**config.mk**
```make
export PLATFORM = ihp-sg13g2
export DESIGN_NAME = stopwatch_ctrl_flat
export DESIGN_NICKNAME = d
export VERILOG_FILES = /design/src/rtl/stopwatch_ctrl_if.sv /design/src/rtl/stopwatch_ctrl.sv /design/src/flat_wrapper.sv
export SDC_FILE = /design/constraint.sdc
export NUM_CORES = 1
export LEC_CHECK = 0
export BUFFER_PORTS_ARGS = -buffer_cell sg13g2_buf_2
export CORE_ASPECT_RATIO = 0.9
export CORE_MARGIN = 25
export CORE_UTILIZATION = 43
export DETAILED_ROUTE_END_ITERATION = 10
export GPL_ROUTABILITY_DRIVEN = 0
export HOLD_SLACK_MARGIN = 0.02
export PLACE_DENSITY = 0.72
export SLEW_MARGIN = 20
export SYNTH_ARGS = -nofsm -noshare
export SYNTH_HDL_FRONTEND = slang
export SYNTH_SLANG_ARGS = --single-unit
```
**constraint.sdc**
```tcl
create_clock -name iClk -period 1.55 [get_ports iClk]
set_input_delay 0.0775 -clock iClk [delete_from_list [all_inputs] [get_ports iClk]]
set_output_delay 0.0775 -clock iClk [all_outputs]
set_load 0.005 [all_outputs]
```
**src/rtl/stopwatch_ctrl_if.sv**
```systemverilog
// stopwatch_ctrl_if: groups the button, counter and display signals of the
// stopwatch controller so they can be passed around as one bundle.
//
// Signals:
//   iStartStop, iClear, iLap  raw push-buttons (active-high, asynchronous)
//   iCount[15:0]              live BCD count from the counter chain
//   oCntEn                    count enable for the units counter
//   oCntClr                   one-cycle clear pulse to all counters
//   oDisp[15:0]               BCD value shown on the decoders
//   oState[1:0]               FSM state (00 IDLE, 01 RUN, 10 PAUSE, 11 LAP)
//
// Modports:
//   master  board/testbench side: drives buttons and count, reads outputs
//   slave   controller side
//
// Handshake: there is no valid/ready pair on this bundle. Buttons are plain
// levels, iCount is sampled whenever a lap is taken, and every output is
// meaningful on every cycle after reset.
interface stopwatch_ctrl_if;
  logic        iStartStop;
  logic        iClear;
  logic        iLap;
  logic [15:0] iCount;
  logic        oCntEn;
  logic        oCntClr;
  logic [15:0] oDisp;
  logic [1:0]  oState;

  modport master (
    output iStartStop, iClear, iLap, iCount,
    input  oCntEn, oCntClr, oDisp, oState
  );

  modport slave (
    input  iStartStop, iClear, iLap, iCount,
    output oCntEn, oCntClr, oDisp, oState
  );
endinterface

```
**src/rtl/stopwatch_ctrl.sv**
```systemverilog
// stopwatch_ctrl: start/stop/clear/lap controller for a 4-digit BCD counter
// chain. Each button is synchronised, debounced and edge-detected into a
// one-cycle event; a 4-state FSM turns events into count enable, counter
// clear and display selection.
//
// Parameters:
//   DEB_CYCLES  consecutive stable cycles needed to accept a level change
//
// Ports:
//   iClk        system clock, rising edge
//   iRst        synchronous active-high reset
//   bus         stopwatch_ctrl_if.slave (buttons, iCount, oCntEn, oCntClr,
//               oDisp, oState)
//
// Build option:
//   STOPWATCH_LAP_EN  when defined, the lap button front end and lap register
//                     are built and the LAP state becomes reachable. When not
//                     defined, iLap is ignored and oDisp always shows iCount.
module stopwatch_ctrl #(
  parameter logic [15:0] DEB_CYCLES = 16'd50000
) (
  input  logic             iClk,
  input  logic             iRst,
  stopwatch_ctrl_if.slave  bus
);

  typedef enum logic [1:0] {
    S_IDLE  = 2'b00,
    S_RUN   = 2'b01,
    S_PAUSE = 2'b10,
    S_LAP   = 2'b11
  } state_t;

  // Button index: 0 start/stop, 1 clear, 2 lap (lap only when enabled).
`ifdef STOPWATCH_LAP_EN
  localparam int NB = 3;
`else
  localparam int NB = 2;
`endif

  localparam logic [15:0] DEB_LAST = DEB_CYCLES - 16'd1;

  logic [NB-1:0] w_raw;
  logic [NB-1:0] r_sync1;
  logic [NB-1:0] r_sync2;
  logic [NB-1:0] r_deb;
  logic [NB-1:0] r_ev;
  logic [15:0]   r_deb_cnt [NB];

  logic          w_ev_ss;
  logic          w_ev_clr;
  logic          w_ev_lap;

  state_t        r_state;
  logic          r_cnt_en;
  logic          r_cnt_clr;

`ifdef STOPWATCH_LAP_EN
  logic [15:0]   r_lap;
  assign w_raw    = {bus.iLap, bus.iClear, bus.iStartStop};
  assign w_ev_lap = r_ev[2];
`else
  assign w_raw    = {bus.iClear, bus.iStartStop};
  assign w_ev_lap = 1'b0;
`endif

  assign w_ev_ss  = r_ev[0];
  assign w_ev_clr = r_ev[1];

  // Button front ends. The counter runs only while the synchronised level
  // disagrees with the accepted level; any agreement restarts it, so a level
  // must differ for DEB_CYCLES consecutive edges before it is accepted.
  // r_ev is raised on the same edge the accepted level rises.
  always_ff @(posedge iClk) begin
    if (iRst) begin
      r_sync1 <= '0;
      r_sync2 <= '0;
      r_deb   <= '0;
      r_ev    <= '0;
      for (int i = 0; i < NB; i++) begin
        r_deb_cnt[i] <= '0;
      end
    end else begin
      r_sync1 <= w_raw;
      r_sync2 <= r_sync1;
      r_ev    <= '0;
      for (int i = 0; i < NB; i++) begin
        if (r_sync2[i] == r_deb[i]) begin
          r_deb_cnt[i] <= '0;
        end else if (r_deb_cnt[i] == DEB_LAST) begin
          r_deb[i]     <= r_sync2[i];
          r_deb_cnt[i] <= '0;
          r_ev[i]      <= r_sync2[i];
        end else begin
          r_deb_cnt[i] <= r_deb_cnt[i] + 16'd1;
        end
      end
    end
  end

  // Control FSM. Start/stop wins over clear, clear over lap; an event that
  // loses or is ignored in the current state is simply dropped.
  always_ff @(posedge iClk) begin
    if (iRst) begin
      r_state   <= S_IDLE;
      r_cnt_en  <= 1'b0;
      r_cnt_clr <= 1'b0;
`ifdef STOPWATCH_LAP_EN
      r_lap     <= 16'h0000;
`endif
    end else begin
      r_cnt_clr <= 1'b0;
      case (r_state)
        S_IDLE: begin
          if (w_ev_ss) begin
            r_state  <= S_RUN;
            r_cnt_en <= 1'b1;
          end else if (w_ev_clr) begin
            r_cnt_clr <= 1'b1;
          end
        end
        S_RUN: begin
          if (w_ev_ss) begin
            r_state  <= S_PAUSE;
            r_cnt_en <= 1'b0;
`ifdef STOPWATCH_LAP_EN
          end else if (w_ev_lap) begin
            r_state <= S_LAP;
            r_lap   <= bus.iCount;
`endif
          end
        end
        S_PAUSE: begin
          if (w_ev_ss) begin
            r_state  <= S_RUN;
            r_cnt_en <= 1'b1;
          end else if (w_ev_clr) begin
            r_state   <= S_IDLE;
            r_cnt_clr <= 1'b1;
          end
        end
        S_LAP: begin
          // The counter keeps running here; only the display is frozen.
          if (w_ev_ss) begin
            r_state  <= S_PAUSE;
            r_cnt_en <= 1'b0;
          end else if (w_ev_lap) begin
            r_state <= S_RUN;
          end
        end
        default: begin
          r_state  <= S_IDLE;
          r_cnt_en <= 1'b0;
        end
      endcase
    end
  end

  assign bus.oState  = r_state;
  assign bus.oCntEn  = r_cnt_en;
  assign bus.oCntClr = r_cnt_clr;

`ifdef STOPWATCH_LAP_EN
  assign bus.oDisp = (r_state == S_LAP) ? r_lap : bus.iCount;
`else
  assign bus.oDisp = bus.iCount;
`endif

endmodule

```
**src/flat_wrapper.sv**
```systemverilog
// flat-port wrapper written by rule: the top's interface ports become plain ports
module stopwatch_ctrl_flat 
#(
  parameter logic [15:0] DEB_CYCLES = 16'd50000
)
  (iClk, iRst, bus_iStartStop, bus_iClear, bus_iLap, bus_iCount, bus_oCntEn, bus_oCntClr, bus_oDisp, bus_oState);
  stopwatch_ctrl_if bus_i ();
  input  logic iClk;
  input  logic iRst;
  input wire logic [$bits(bus_i.iStartStop)-1:0] bus_iStartStop;
  input wire logic [$bits(bus_i.iClear)-1:0] bus_iClear;
  input wire logic [$bits(bus_i.iLap)-1:0] bus_iLap;
  input wire logic [$bits(bus_i.iCount)-1:0] bus_iCount;
  output wire logic [$bits(bus_i.oCntEn)-1:0] bus_oCntEn;
  output wire logic [$bits(bus_i.oCntClr)-1:0] bus_oCntClr;
  output wire logic [$bits(bus_i.oDisp)-1:0] bus_oDisp;
  output wire logic [$bits(bus_i.oState)-1:0] bus_oState;
  assign bus_i.iStartStop = bus_iStartStop;
  assign bus_i.iClear = bus_iClear;
  assign bus_i.iLap = bus_iLap;
  assign bus_i.iCount = bus_iCount;
  assign bus_oCntEn = bus_i.oCntEn;
  assign bus_oCntClr = bus_i.oCntClr;
  assign bus_oDisp = bus_i.oDisp;
  assign bus_oState = bus_i.oState;
  stopwatch_ctrl #(.DEB_CYCLES(DEB_CYCLES)) u_core (.iClk(iClk), .iRst(iRst), .bus(bus_i));
endmodule
```
Word level (Yosys, flattened, before mapping). Memory sizes are Yosys's and may differ from the RTL's. Index checks and enable logic that the tools add are counted. W data, S select, Z words.

Multiplexer cells: 39. Bitwise logic cells: 11. $add $sub $neg: 2. Reductions and logical operators: 10. Equality and inequality tests: 11.

Operators by type and width (count): $mux W16 (6); $add A16 B1 Y16 const B (2); $eq A16 B16 Y1 const B (2); $mux W1 (27); $reduce_or A3 Y1 (3); $mux W2 (4); $ne A2 B1 Y1 const B (3); $or A1 B1 Y1 (6); $pmux W2 S3 (1); $reduce_and A2 Y1 (3); $not A1 Y1 (5); $eq A2 B2 Y1 const B (2); $reduce_or A2 Y1 (2); $ne A3 B1 Y1 const B (1); $reduce_and A3 Y1 (1); $eq A1 B1 Y1 (2); $eq A2 B1 Y1 const B (1); $logic_not A2 Y1 (1); $pmux W1 S2 (1).

Flip-flop bits (word level): 12. RAM bits: 32. Output and inout bits: 20. Input bits: 21. Word-level logic and storage cells: 83. Memories: 1.

Memories: u_core.r_deb_cnt (depth 2, bits a word 16, read ports 2, clocked after Yosys merged registers in 0, wr ports 2, line stopwatch_ctrl.sv:48) `logic [15:0] r_deb_cnt [NB];`.

Logic depth before layout (Yosys ltp). An unclocked memory read counts as a cell.

Depth after elaboration: 8. Gate-level depth with buffers: 6. Gate-level depth less buffers: 4.

Worst setup path after synthesis. No wires, ideal clock.

Path type: reg2reg. Start: memory u_core.r_deb_cnt[0][0]. End: memory u_core.r_deb_cnt[0][11]. Required time: 1.430 ns. Data arrival time: 1.071 ns. Stages on the path, launching flop included: 7. Period minus slack after synthesis: 1.191 ns. Path buffers: 2. Setup time: 0.120 ns. Setup slack: 0.359 ns. Path through: dfrbpq_1 -> nand4_1 -> buf_4 -> or4_1 -> o21ai_1 -> buf_8 -> nor2_2.

RTL lines (line): start: declaration (stopwatch_ctrl.sv:48).

==> impl_metrics.env <==
export IMPL_critPathLaunchType="flop"
export IMPL_relSlewSlack_pct=84.86
export IMPL_worst_pin_slew_ns=0.3796
export IMPL_fin_skew_ns=0.005316
export IMPL_n_fill_cell=490
export IMPL_max_stage_delay_ns=0.26
export IMPL_powerDensity_nw_per_um2=467.9
export IMPL_grt_pass1_vias=1456
export IMPL_placed_cells=259
export IMPL_cts_buffer_depth=2
export IMPL_ant_nets=0
export IMPL_dp_hpwl_um=3610
export IMPL_grt_pass1_wl_um=8064
export IMPL_cp_max_fo=8
export IMPL_combPwrFrac_pct=1.7
export IMPL_drcViolationCount=0
export IMPL_cts_max_level=3
export IMPL_hold_viol=0
export IMPL_grt_total_usage_pct=3.399
export IMPL_required_ns=1.66
export IMPL_slew_viol_final=0
export IMPL_vias_per_cell=5.295
export IMPL_cts_resized=0
export IMPL_drtPass1Iterations=4
export IMPL_yosys_top_cells_count="dfrbpq_1 (44), nor2_1 (24), xnor2_1 (22)"
export IMPL_netSwitchingPower_w=0.0002695
export IMPL_vdd_drop_max_v=0.002183
export IMPL_synthDistinctLibCells=26
export IMPL_diodes=0
export IMPL_rsz0062_at_grt="false"
export IMPL_crit_type="flop to flop"
export IMPL_final_cells=275
export IMPL_p_clk_share_pct=22.8
export IMPL_clk_pin_slew_ns=0.05
export IMPL_metal3WireLength_um=2063
export IMPL_whs_path_depth=0
export IMPL_p_int_w=0.001770
export IMPL_drt_initial_drc_count=95
export IMPL_syn_inst=222
export IMPL_die_w_um=150.4
export IMPL_switching_share_pct=13.21
export IMPL_synth_area_leader_cell="dfrbpq_1"
export IMPL_crit_path_top_delay_cell="nand4_1"
export IMPL_n_tap_cell=0
export IMPL_worstRegToRegCells=5
export IMPL_synth_area_per_cell_um2=17.59
export IMPL_path_delay_family="simple AND/OR/NAND/NOR gates"
export IMPL_synth_ff_type="dfrbpq_1"
export IMPL_grt_max_degree=9
export IMPL_clock_latency_ns=0.23
export IMPL_die_y_um=140.4
export IMPL_min_period_over_period_pct=85.21
export IMPL_pin_count=41
export IMPL_hold_slack_ns=0.1550
export IMPL_yosysWarnings=1
export IMPL_initial_core_util_pct=44.98
export IMPL_cts_buffers=9
export IMPL_finalSetupViolCount=0
export IMPL_std_cell_rows=23
export IMPL_hold_path_class="input port to primary output"
export IMPL_status="completed"
export IMPL_die_area_um2=21120
export IMPL_path_buf_inv=1
export IMPL_vias=1456
export IMPL_finalPower_w=0.002040
export IMPL_wl_um=4755
export IMPL_syn_area_um2=3905
export IMPL_wl_per_cell_um=17.29
export IMPL_metal4_length_um=73
export IMPL_final_nets=294
export IMPL_ys_ff_latch=44
export IMPL_drv_fanout=0
export IMPL_port_buffers=7
export IMPL_endpoint_kind="flop"
export IMPL_crit_chain="and4_1 -> nand4_1 -> o21ai_1 -> buf_1 -> nor2_1"
export IMPL_seqPwrFrac_pct=75.5
export IMPL_synth_most_common_cell="dfrbpq_1"
export IMPL_fmaxAchievable_mhz=757.1
export IMPL_seq_area_frac_synth_pct=55.20
export IMPL_post_route_cells_drive_above_1_share_pct=9.455
export IMPL_final_setup_tns_ns=0
export IMPL_synthTopCellsByArea="dfrbpq_1 (55%), xnor2_1 (8.2%), nor2_1 (4.5%), buf_1 (3.3%), nor4_1 (3.1%)"
export IMPL_min_period_ns=1.321
export IMPL_cts_tree="built"
export IMPL_core_um2=8680
export IMPL_arrival_ns=1.43
export IMPL_drv_cap=0
export IMPL_cts_root_buf="buf_4"
export IMPL_antenna_found_initial=0
export IMPL_cp_depth=5
export IMPL_area_growth_syn_to_layout_pct=11.66
export IMPL_synth_top_area_share_pct=55.20
export IMPL_cts_sinks=44
export IMPL_route_layer_metal2_wl_um=2600
export IMPL_grt_ovfl_total=0
export IMPL_p_leak_nw=283.8
worst paths after layout:
| kind | start | end | slack, ns |
|---|---|---|---|
| setup reg to reg | u_core.r_deb_cnt[1][0] | u_core.r_deb_cnt[1][6] | 0.23 |
| hold / removal | bus_iCount[0] | bus_oDisp[0] | 0.16 |
| setup / recovery | u_core.r_deb_cnt[1][0] | u_core.r_deb_cnt[1][6] | 0.23 |
| hold reg to reg | u_core.r_sync1[1] | u_core.r_sync2[1] | 0.26 |
cell type report:
| cell class | count | area [um^2] | share of cell area, % |
|---|---|---|---|
| repair buffers | 19 | 177.8 | 4.078 |
| clock inverters | 4 | 21.77 | 0.4994 |
| inverters | 10 | 54.43 | 1.248 |
| clock buffers | 9 | 130.6 | 2.996 |
| tie cells | 44 | 319.3 | 7.324 |
| flip-flops and latches | 44 | 2156 | 49.44 |
| multi-input cells | 145 | 1501 | 34.42 |
what timing repair did:
item,in CTS,in global routing
endpoints found under the hold margin,6,0
hold buffers,3,0
setup buffers,0,0
cell usage in the layout (no fill, tap or decap), types with 3 or more instances in the layout:
cell,instances
a21oi_1,8
buf_1,9
buf_2,7
buf_4,9
dfrbpq_1,44
dlygate4sd3_1,3
inv_1,14
nand2_1,12
nand2b_1,6
nand3_1,8
nand4_1,9
nor2_1,24
nor2_2,10
nor2b_1,4
nor3_1,6
nor4_1,11
o21ai_1,4
or2_1,4
or4_1,3
tiehi,44
xnor2_1,22
xor2_1,7
registers in the layout, summed over array words and instances, names as in the netlist:
register and flops:
u_core.r_ev 2, u_core.bus.oCntEn 1, u_core.r_deb 2, u_core.r_deb_cnt 32
u_core.r_sync1 2, u_core.r_sync2 2, u_core.bus.oState 2, u_core.bus.oCntClr 1
metrics by stage:
| stage | worst slack, ns | util [%] | instance area [um^2] |
|---|---|---|---|
| after floorplan | 0.3593 | - | 4217 |
| after global placement | 0.2816 | 47.91 | 4159 |
| after detailed placement | 0.2494 | 47.91 | 4159 |
| after CTS | 0.2283 | 50.23 | 4360 |
| after global routing | 0.07677 | 50.23 | 4360 |
| final | 0.2292 | 50.23 | 4360 |
kinds of logic after synthesis:
group | count (synthesis) | share of synthesized area (%)
buffers and inverters | 32 | 6.180
other | 1 | 0.1859
and+or+nand+nor | 103 | 24.54
xor gates and xnor gates | 29 | 10.78
DFF | 44 | 55.20
AOI/OAI and AO/OA | 13 | 3.113
per-layer routing:
layer / track usage, % / vias up / share of wire [%]
Metal3: 5.378 / 39 / 43
Metal1: - / 819 / -
Metal4: 0.1079 / 5 / 1.5
Metal2: 8.441 / 593 / 55
Metal5: 0 / - / 0.38
power by group through the flow:
stage,clock [W],combinational [W],sequential (W)
2_1_floorplan,0,0.0000326,0.00156
3_3_place_gp,0,0.0000281,0.00156
3_5_place_dp,0,0.0000284,0.00156
4_1_cts,0.000487,0.0000332,0.00154
5_1_grt,0.000533,0.0000397,0.00154
6_report,0.000465,0.0000346,0.00154
Note: power is estimated with default switching activity, not from simulation.
